**src/rtl/rr_resource_scheduler_if.sv**
```systemverilog
// Request/release/grant bundle between requesting pipeline stages and the scheduler.
// The requester side uses the master modport; the scheduler uses the slave modport.
interface rr_resource_scheduler_if #(
  parameter int unsigned N = 4
);
  localparam int unsigned IW = (N > 1) ? $clog2(N) : 1;

  logic [N-1:0]  req;
  logic [N-1:0]  done;
  logic [N-1:0]  grant;
  logic [IW-1:0] grant_id;
  logic          busy;
  logic          timeout;

  modport master (
    output req, done,
    input  grant, grant_id, busy, timeout
  );

  modport slave (
    input  req, done,
    output grant, grant_id, busy, timeout
  );
endinterface

```
**src/rtl/rr_resource_scheduler.sv**
```systemverilog
// N-way round-robin scheduler for one shared resource: one grant is held until release, then priority rotates.
// Optional forced release after MAX_HOLD cycles is enabled with the ARB_TIMEOUT_EN macro.
module rr_resource_scheduler #(
  parameter int unsigned N        = 4,
  parameter int unsigned MAX_HOLD = 8
) (
  input logic                   clk,
  input logic                   reset_n,
  rr_resource_scheduler_if.slave sched
);
  localparam int unsigned IW = (N > 1) ? $clog2(N) : 1;

  if (N < 2 || N > 16 || MAX_HOLD < 1) begin : g_bad_param
    $error("rr_resource_scheduler: unsupported N/MAX_HOLD");
  end

  typedef enum logic {S_IDLE, S_GRANT} state_e;

  state_e        state_q, state_d;
  logic [N-1:0]  grant_q, grant_d;
  logic [IW-1:0] gid_q, gid_d;
  logic [IW-1:0] ptr_q, ptr_d;

  logic          release_w;
  logic          forced_w;
  logic [IW-1:0] rot_ptr;
  logic [IW-1:0] search_ptr;
  logic [N-1:0]  elig;
  logic          found;
  logic [IW-1:0] winner;

`ifdef ARB_TIMEOUT_EN
  localparam int unsigned HW = $clog2(MAX_HOLD + 1);
  logic [HW-1:0] hold_q, hold_d;

  // Forced release fires on the MAX_HOLD-th granted cycle, only if no natural release happens then.
  assign forced_w = (state_q == S_GRANT) && ((hold_q + HW'(1)) == HW'(MAX_HOLD)) &&
                    !sched.done[gid_q] && sched.req[gid_q];

  always_comb begin
    hold_d = '0;
    if (state_q == S_GRANT && !release_w) hold_d = hold_q + HW'(1);
  end

  always_ff @(posedge clk or negedge reset_n) begin
    if (!reset_n) hold_q <= '0;
    else          hold_q <= hold_d;
  end
`else
  assign forced_w = 1'b0;
`endif

  assign release_w = (state_q == S_GRANT) &&
                     (sched.done[gid_q] || !sched.req[gid_q] || forced_w);
  assign rot_ptr   = (gid_q == IW'(N - 1)) ? '0 : gid_q + IW'(1);

  // On release, arbitrate from the rotated pointer with the releasing index masked out.
  always_comb begin
    search_ptr = ptr_q;
    elig       = sched.req;
    if (release_w) begin
      search_ptr   = rot_ptr;
      elig[gid_q]  = 1'b0;
    end
  end

  always_comb begin
    int unsigned idx;
    found  = 1'b0;
    winner = '0;
    idx    = 0;
    for (int unsigned i = 0; i < N; i++) begin
      idx = (32'(search_ptr) + i) % N;
      if (!found && elig[idx]) begin
        found  = 1'b1;
        winner = IW'(idx);
      end
    end
  end

  always_comb begin
    state_d = state_q;
    grant_d = grant_q;
    gid_d   = gid_q;
    ptr_d   = ptr_q;
    unique case (state_q)
      S_IDLE: begin
        if (found) begin
          state_d         = S_GRANT;
          grant_d         = '0;
          grant_d[winner] = 1'b1;
          gid_d           = winner;
        end
      end
      S_GRANT: begin
        if (release_w) begin
          ptr_d = rot_ptr;
          if (found) begin
            grant_d         = '0;
            grant_d[winner] = 1'b1;
            gid_d           = winner;
          end else begin
            state_d = S_IDLE;
            grant_d = '0;
          end
        end
      end
      default: state_d = S_IDLE;
    endcase
  end

  always_ff @(posedge clk or negedge reset_n) begin
    if (!reset_n) begin
      state_q <= S_IDLE;
      grant_q <= '0;
      gid_q   <= '0;
      ptr_q   <= '0;
    end else begin
      state_q <= state_d;
      grant_q <= grant_d;
      gid_q   <= gid_d;
      ptr_q   <= ptr_d;
    end
  end

  assign sched.grant    = grant_q;
  assign sched.grant_id = gid_q;
  assign sched.busy     = |grant_q;
  assign sched.timeout  = forced_w;
endmodule

```
**src/flat_wrapper.sv**
```systemverilog
// flat-port wrapper written by rule: the top's interface ports become plain ports
module rr_resource_scheduler_flat 
#(
  parameter int unsigned N        = 4,
  parameter int unsigned MAX_HOLD = 8
)
  (clk, reset_n, sched_req, sched_done, sched_grant, sched_grant_id, sched_busy, sched_timeout);
  rr_resource_scheduler_if #(.N(N)) sched_i ();
  input logic clk;
  input logic reset_n;
  input wire logic [$bits(sched_i.req)-1:0] sched_req;
  input wire logic [$bits(sched_i.done)-1:0] sched_done;
  output wire logic [$bits(sched_i.grant)-1:0] sched_grant;
  output wire logic [$bits(sched_i.grant_id)-1:0] sched_grant_id;
  output wire logic [$bits(sched_i.busy)-1:0] sched_busy;
  output wire logic [$bits(sched_i.timeout)-1:0] sched_timeout;
  assign sched_i.req = sched_req;
  assign sched_i.done = sched_done;
  assign sched_grant = sched_i.grant;
  assign sched_grant_id = sched_i.grant_id;
  assign sched_busy = sched_i.busy;
  assign sched_timeout = sched_i.timeout;
  rr_resource_scheduler #(.N(N), .MAX_HOLD(MAX_HOLD)) u_core (.clk(clk), .reset_n(reset_n), .sched(sched_i));
endmodule
```
**config.mk**
```make
export PLATFORM = ihp-sg13g2
export DESIGN_NAME = rr_resource_scheduler_flat
export DESIGN_NICKNAME = d
export VERILOG_FILES = /design/src/rtl/rr_resource_scheduler_if.sv /design/src/rtl/rr_resource_scheduler.sv /design/src/flat_wrapper.sv
export SDC_FILE = /design/constraint.sdc
export NUM_CORES = 1
export LEC_CHECK = 0
export BUFFER_PORTS_ARGS = -buffer_cell sg13g2_buf_2
export CAP_MARGIN = 20
export CORE_AREA = 24 24 87 90
export CTS_CLUSTER_SIZE = 6
export DETAILED_ROUTE_END_ITERATION = 7
export DIE_AREA = 0 0 111 114
export PLACE_DENSITY = 0.57
export SKIP_LAST_GASP = 1
export SYNTH_ARGS = -nofsm -noshare
export SYNTH_HDL_FRONTEND = slang
export SYNTH_SLANG_ARGS = --single-unit
```
**constraint.sdc**
```tcl
create_clock -name clk -period 1.19 [get_ports clk]
set_input_delay 0.0595 -clock clk [delete_from_list [all_inputs] [get_ports clk]]
set_output_delay 0.0595 -clock clk [all_outputs]
set_load 0.005 [all_outputs]
```
==> results of run 1 <==
## power groups by stage
stage / sequential [W] / combinational, W / clock (W)
floorplan: 0.000654 / 0.000677 / 0
global placement: 0.000680 / 0.000938 / 0
detailed placement: 0.000686 / 0.000930 / 0
CTS: 0.000681 / 0.000960 / 0.000124
global route: 0.000698 / 0.00112 / 0.000139
finish: 0.000682 / 0.00101 / 0.000120
## final cells by class
class / instances / share of cell area (%)
clock inverter: 1 / 0.300
multi-input combinational: 78 / 47.0
clock buffer: 3 / 1.50
sequential: 9 / 24.5
timing repair buffer: 51 / 24.4
inverter: 6 / 1.80
tie: 1 / 0.400
## critical path, stage by stage (launching register included)
cell      delay, ns
dfrbpq_2       0.26
mux4_1         0.29
o21ai_1        0.10
nand2_1        0.08
o21ai_1        0.10
nand4_1        0.11
buf_4          0.11
o21ai_1        0.10
## kinds of logic after synthesis
| family | after synthesis | share of synthesized area (%) |
|---|---|---|
| AO/OA/AOI/OAI | 22 | 15.9 |
| buffers and inverters | 10 | 9.36 |
| flip-flops | 9 | 31.2 |
| multiplexers | 5 | 9.36 |
| other | 1 | 0.513 |
| AND/OR/NAND/NOR | 51 | 33.7 |
## flip-flops by register name, summed over array words and instances, names as in the netlist
| name | count |
|---|---|
| u_core.ptr_q | 2 |
| u_core.sched.grant | 4 |
| u_core.sched.grant_id | 2 |
| u_core.state_q | 1 |
## cell usage in the layout (no fill, tap or decap), drive strengths merged
cell,n
buf,54
o21ai,11
nand2,10
dfrbpq,9
nor2b,8
inv,7
nor2,7
nand2b,6
and2,5
a21o,4
nand3b,3
a22oi,3
or2,3
a21oi,3
nor3,3
mux2,3
nand3,2
mux4,2
nand4,2
or4,1
and3,1
a221oi,1
tielo,1
## repair_timing
action,CTS,global route
pin swaps,6,9
hold buffers,0,0
setup buffers,2,4
setup endpoints to repair,6,6
resized for setup,3,4
## final timing paths
path	startpoint	to	slack [ns]	cells past startpoint
max in group asynchronous	reset_n	u_core.ptr_q[0]	0.85	2
hold reg to reg	u_core.sched.grant[3]	u_core.sched.grant[3]	0.30	2
hold / removal	reset_n	u_core.sched.grant_id[0]	0.07	1
min in group clk	sched_req[0]	u_core.state_q	0.30	5
setup reg to reg	u_core.sched.grant_id[1]	u_core.sched.grant_id[0]	-0.10	7
setup / recovery	u_core.sched.grant_id[1]	u_core.sched.grant_id[0]	-0.10	7
## layer usage
metal / global-route usage [%] / up-vias / part of all wire (%)
Metal2: 9.33 / 332 / 57
Metal3: 5.48 / 10 / 41
Metal5: 0 / - / 0
Metal4: 0 / 0 / 1.6
Metal1: - / 447 / -
## per-stage QoR
stage / worst slack [ns] / TNS, ns
after CTS: -0.0887 / -0.417
after detailed placement: -0.0873 / -0.493
final: -0.101 / -0.481
after floorplan: -0.0217 / -0.0616
after global placement: -0.0773 / -0.376
after global routing: -0.200 / -1.15
==> results.yml, run 1 <==
worst_setup_path:
  worstPathArrival_ns: 1.32
  startpoint_type: "register"
  cp.required_ns: 1.22
  setup.worst_path.end_class: "register"
  crit_fanout: 8
  crit_type: "register to register"
pwr:
  power.total_w: 0.00181
  seq_power_share_pct: 37.7
  p_switching_w: 0.000589
  internal_power_w: 0.00122
  swShare_pct: 32.5
  leakagePower_nw: 132
  vdd_drop_max_uv: 9380
  p_comb_share_pct: 55.7
  power_density_nw_per_um2: 1000
  p_clk_share_pct: 6.6
die:
  num_rows: 16
  dieArea_um2: 12700
  io_pins: 18
  start_util_pct: 37.2
  n_tap_cell: 0
  fp.dieH_um: 114
  die_w_um: 111
  core_um2: 3800
final_layout:
  seq_area_um2: 445
  fin_nets: 160
  stdcell_area_um2: 1810
  multiInputGateArea_um2: 853
  fin_cells: 149
  fillers: 246
  synthToLayoutAreaGrowth_pct: 28.1
  drive_gt1_share_pct: 24.2
  utilization_pct: 47.7
  diodes: 0
clock_tree:
  clock_latency_ns: 0.16
  clk_pin_slew_worst_paths_ns: 0.06
  tritoncts: "built"
  cts_buffers: 3
  cts.sinks: 9
  clockBufferDepth: 2
  cts-root-buf: "buf_2"
  htreeDepth: 1
yosys:
  yosysWarnings: 1
  synth_top_area_cell: "dfrbpq_1"
  synthTopCellsByArea: "dfrbpq_1 31%, o21ai_1 7.1%, mux4_1 5.4%"
  synth_ff_type: "dfrbpq_1"
  seq_area_frac_synth_pct: 31.2
  synth_cell_types: 28
  syn_area_per_cell_um2: 14.4
  synth_seq_cells: 9
  synthTopCellsByCount: "11 x o21ai_1, 10 x nand2_1, 9 x dfrbpq_1, 7 x nor2_1"
  yosysTopAreaCellShare_pct: 31.2
  synth_cells: 98
  synth.most_common_cell: "o21ai_1"
  synth_area_um2: 1420
  synth_nets: 108
flow_run:
  maxCapViolations: 0
timing:
  period_share_pct: 108
  relSlewSlack_pct: 92.3
  drv_slew: 0
  fin_ws_ns: -0.101
  whs_ns: 0.0741
  clock-skew-final_ns: 0.00640
  rsz0062_at_grt: "true"
  max_freq_ghz: 0.775
  finalHoldViolCount: 0
  period_needed_ns: 1.29
  drv_fanout: 0
  finalSetupViolCount: 6
  tightest_slew_ns: 0.193
global_routing:
  antenna_found_initial: 0
  grt_usage_pct: 3.57
  grt_max_degree: 9
  grt_pass1_vias: 808
  grt_pass1_wl_um: 4950
  grt_overflow_total: 0
run_status:
  status: "finished, violations left"
  violations: "negative setup slack"
placed_design:
  portBuffers: 16
  dp_hpwl_um: 2520
  place_inst: 139
  gp_congestion: 0.463
  place_area_um2: 1700
route:
  dr.pass1.iters: 4
  routed_wl_um: 3010
  drc: 0
  vias_per_cell: 5.30
  wl_metal4_um: 49
  ant_nets: 0
  metal3_length_um: 1230
  drt-metal2-wl_um: 1730
  route.vias.total: 789
  routedWlPerCell_um: 20.2
  drt-initial-drc-count: 51
min_path:
  hp-class: "input pin to asynchronous set/reset pin"
(Power assumes the default switching activity.)
==> run 2: changes to the inputs <==
- RECOVER_POWER: default -> 50
- clock period: 1.19 -> 1.1 ns (I/O delays scaled with it)
==> run 2 against run 1 <==
Compared with the run above: cell count grew 6.0%; sequential power up 7.0%; the flow still finishes with violations (negative setup slack); fmax down 0.49%; wire length up 5.4%; die area unchanged; clock power about the same; first-iteration DRC count is 20% lower; sequential share of layout area is 1.5 points lower; non-clock buffer count grew 9; worst setup slack worse by 0.096 ns; highest routed layer unchanged; critical path type unchanged.
==> results.yml, run 2 (synthesis results as in run 1) <==
run_status:
  status: "finished, violations left"
  violations: "negative setup slack"
clock_tree:
  clock_latency_ns: 0.16
  clockBufferDepth: 2
  cts_buffers: 3
  clk_pin_slew_worst_paths_ns: 0.05
  cts-hold-fix-buffers: 0
  cts.sinks: 9
  tritoncts: "built"
  cts-root-buf: "buf_2"
  htreeDepth: 1
final_layout:
  synthToLayoutAreaGrowth_pct: 36.3
  multiInputGateArea_um2: 855
  final_cell_mix: "34 x buf_1, 23 x buf_2, 11 x o21ai_1, 9 x nand2_1, 7 x dfrbpq_1"
  largest_register_ffs: 4
  fillers: 236
  seq_area_um2: 445
  layout_commonest_cell: "buf_1"
  drive_gt1_share_pct: 26.6
  fin_nets: 169
  diodes: 0
worst_setup_path:
  worstPathArrival_ns: 1.32
  r2r-end: "u_core.sched.grant[3]"
  ff2ff_path_depth: 11
  setup.worst_path.end_class: "register"
  crit_type: "register to register"
  crit_fanout: 5
  cp.required_ns: 1.13
  r2r-start: "u_core.sched.grant_id[1]"
  rrSetupSlack_ns: -0.20
  startpoint_type: "register"
placed_design:
  preCtsSetupSlack_ns: -0.249
  gp_congestion: 0.461
  dp_hpwl_um: 2600
  portBuffers: 16
route:
  drt-metal2-wl_um: 1920
  routedWlPerCell_um: 20.1
  dr.pass1.iters: 4
  ant_nets: 0
  drc: 0
  route.vias.total: 861
  drt-initial-drc-count: 41
  routed_wl_um: 3180
  vias_per_cell: 5.45
  wl_metal4_um: 19
  metal3_length_um: 1240
timing:
  finalHoldViolCount: 0
  whs_ns: 0.103
  finalSetupViolCount: 6
  fin_ws_ns: -0.197
  drv_slew: 0
  rsz0062_at_grt: "true"
  clock-skew-final_ns: 0.00573
  tightest_slew_ns: 0.193
  max_freq_ghz: 0.771
  drv_fanout: 0
  relSlewSlack_pct: 92.3
  period_share_pct: 118
  period_needed_ns: 1.30
die:
  num_rows: 16
  core_um2: 3800
  dieArea_um2: 12700
  n_tap_cell: 0
  fp.dieH_um: 114
  die_w_um: 111
  io_pins: 18
  start_util_pct: 37.2
global_routing:
  grt_overflow_total: 0
  grt_pass1_vias: 865
  grt_max_degree: 9
  antenna_found_initial: 0
  grt_usage_pct: 3.76
  grt_pass1_wl_um: 5340
pwr:
  leakagePower_nw: 128
  power_density_nw_per_um2: 1060
  vdd_drop_max_uv: 11100
  power.total_w: 0.00205
flow_run:
  maxCapViolations: 0
min_path:
  hp-class: "input pin to asynchronous set/reset pin"
[run 2: stage by stage]
stage | std cells | setup TNS (ns) | instance area (µm²) | utilization [%]
final | 158 | -1.08 | 1930 | 50.7
after detailed placement | 149 | -1.32 | 1780 | 46.9
after CTS | 155 | -0.912 | 1870 | 49.1
after floorplan | 98 | -0.520 | 1420 | -
after global routing | 158 | -1.79 | 1930 | 50.7
after global placement | 149 | -1.30 | 1780 | 46.9
[run 2: worst max-delay path by stage]
stage / cells after the start / startpoint / to / slack, ns
5_1_grt: 11 / u_core.sched.grant_id[1] / u_core.sched.grant[3] / -0.31
6_report: 11 / u_core.sched.grant_id[1] / u_core.sched.grant[3] / -0.20
3_5_place_dp: 9 / u_core.sched.grant_id[0] / u_core.sched.grant[3] / -0.25
3_3_place_gp: 9 / u_core.sched.grant_id[0] / u_core.sched.grant[3] / -0.24
2_1_floorplan: 7 / u_core.sched.grant_id[1] / u_core.sched.grant[0] / -0.11
4_1_cts: 10 / u_core.sched.grant_id[1] / u_core.sched.grant[1] / -0.17
[run 2: per-layer routing]
layer / part of all wire, % / track usage (%) / vias up
Metal5: 0 / 0 / -
Metal2: 60 / 10.1 / 386
Metal4: 0.60 / 0 / 0
Metal1: - / - / 465
Metal3: 39 / 5.60 / 10
[run 2: where the power goes]
part | internal (W) | switching (W)
clock network | 0.0000567 | 0.0000655
registers | 0.000639 | 0.0000917
logic | 0.000696 | 0.000505
[run 2: area by class of cell]
cell class	instances	area share, %
multi-input cells	78	44.3
repair buffers	60	28.6
flip-flops and latches	9	23.0
inverters	6	1.98
clock buffers	3	1.41
tie cells	1	0.376
clock inverters	1	0.282
[run 2: critical path, stage by stage, from the launching register on]
cell      delay, ns
dfrbpq_2       0.22
buf_8          0.09
nand2b_1       0.07
o21ai_1        0.09
buf_2          0.12
buf_8          0.08
inv_4          0.02
o21ai_1        0.03
nand4_1        0.14
buf_4          0.12
or2_1          0.10
o21ai_1        0.08
[run 2: repair_timing]
item                                   CTS  global route
endpoints found under the hold margin    0             0
setup endpoints to repair                7             7
setup buffers                            3             3
pin swaps                                3             5
gates resized for setup                  3             7
==> run 3: changes to the inputs <==
- SETUP_SLACK_MARGIN: default -> 0.15
==> run 3 against run 2 <==
Compared with the run above: combinational power is essentially flat; via count grew 1.3%; utilization shrank 0.38 points; the flow still finishes with violations (negative setup slack); final area shrank 0.75%; sequential power is essentially flat; register-to-register slack lost 0.03 ns; global-route usage shrank 0.058 points; critical path type unchanged; worst setup slack lost 0.031 ns.
==> results.yml, run 3 (synthesis results as in run 1) <==
run_status:
  status: "finished, violations left"
  violations: "negative setup slack"
die:
  io_pins: 18
  dieArea_um2: 12700
  core_um2: 3800
  n_tap_cell: 0
  num_rows: 16
  start_util_pct: 37.2
  die_w_um: 111
  fp.dieH_um: 114
worst_setup_path:
  startpoint_type: "register"
  crit_chain: "buf_1 -> nor2b_1 -> a22oi_1 -> o21ai_1 -> o21ai_1 -> nand4_1 -> buf_2 -> or2_1 -> o21ai_1"
  r2r-start: "u_core.sched.grant_id[1]"
  setup.worst_path.end_class: "register"
  slowest_delay_ns: 0.22
  cp.required_ns: 1.13
  crit_type: "register to register"
  crit_start: "u_core.sched.grant_id[1]"
  critPathMostFrequentCell: "o21ai_1"
  rrSetupSlack_ns: -0.23
  worstPathArrival_ns: 1.35
  crit_fanout: 5
  slowest_stage: "dfrbpq_2"
global_routing:
  antenna_found_initial: 0
  grt_usage_pct: 3.71
  grt_max_degree: 9
  grt_overflow_total: 0
  grt_pass1_wl_um: 5260
  grt_pass1_vias: 862
clock_tree:
  cts-hold-fix-buffers: 0
  htreeDepth: 1
  tritoncts: "built"
  clk_pin_slew_worst_paths_ns: 0.05
  cts-root-buf: "buf_2"
  clockBufferDepth: 2
  cts_buffers: 3
  cts.sinks: 9
  clock_latency_ns: 0.15
timing:
  finalHoldViolCount: 0
  clock-skew-final_ns: 0.00573
  drv_fanout: 0
  drv_slew: 0
  tightest_slew_ns: 0.195
  max_freq_ghz: 0.753
  period_needed_ns: 1.33
  rsz0062_at_grt: "true"
  period_share_pct: 121
  fin_ws_ns: -0.229
  relSlewSlack_pct: 92.2
  finalSetupViolCount: 6
route:
  wl_metal4_um: 17
  dr.pass1.iters: 4
  drt-metal2-wl_um: 1950
  ant_nets: 0
  routedWlPerCell_um: 20.3
  drc: 0
  drt-initial-drc-count: 54
  routed_wl_um: 3220
  route.vias.total: 872
  metal3_length_um: 1250
  vias_per_cell: 5.48
final_layout:
  drive_gt1_share_pct: 26.4
  layout_commonest_cell: "buf_1"
  final_cell_mix: "36 x buf_1, 24 x buf_2, 11 x o21ai_1, 9 x nand2_1, 7 x dfrbpq_1"
  diodes: 0
  largest_register_ffs: 4
  fin_nets: 170
  synthToLayoutAreaGrowth_pct: 35.3
  utilization_pct: 50.3
  fin_cells: 159
placed_design:
  place_inst: 149
  gp_congestion: 0.461
  dp_hpwl_um: 2600
  preCtsSetupSlack_ns: -0.249
  portBuffers: 16
pwr:
  vdd_drop_max_uv: 11300
  power.total_w: 0.00202
  power_density_nw_per_um2: 1050
  leakagePower_nw: 128
min_path:
  hp-class: "input pin to asynchronous set/reset pin"
flow_run:
  maxCapViolations: 0
## run 3: area by class of cell
cell class / count / area [µm²]
fill: 236 / 1890
multi-input combinational: 78 / 855
timing repair buffer: 61 / 537
sequential: 9 / 445
inverter: 6 / 38.1
clock buffer: 3 / 27.2
tie: 1 / 7.26
clock inverter: 1 / 5.44
## run 3: per-stage QoR
step                      cell area (µm²)  hold slack (ns)  TNS, ns
after floorplan                      1420            0.152   -0.520
after global placement               1780            0.235    -1.30
after detailed placement             1780            0.237    -1.32
after CTS                            1860           0.0749   -0.976
after global routing                 1910           0.0937    -1.99
final                                1910            0.104    -1.27
## run 3: worst max-delay path, delay by kind of cell (launching register included)
kind	cells	cell delay [ns]
compound gates	4	0.44
flops	1	0.22
simple gates	3	0.32
buf+inv	2	0.21
## run 3: repair_timing
item                                    in CTS  in global routing
pin swaps                                    4                  8
resized for setup                            3                  7
endpoints found under the setup margin       8                  9
setup buffers                                3                  3
## run 3: final timing paths
check                                             end  cells after the start
worst min register to register  u_core.sched.grant[1]                      2
worst min-delay path                  u_core.ptr_q[0]                      1
max in group asynchronous       u_core.sched.grant[3]                      2
worst max register to register  u_core.sched.grant[3]                      9
min in group clk                u_core.sched.grant[1]                      2
worst max-delay path            u_core.sched.grant[3]                      9
## run 3: routing by layer
layer	vias up	GRT usage [%]	part of all wire, %
Metal5	-	0	0
Metal1	466	-	-
Metal3	9	5.48	39
Metal2	397	9.95	61
Metal4	0	0	0.53
## run 3: power breakdown
group	internal [W]	total, W	switching, W
logic	0.000664	0.00117	0.000503
clock network	0.0000567	0.000122	0.0000654
registers	0.000638	0.000727	0.0000882
total	0.00136	0.00202	0.000656
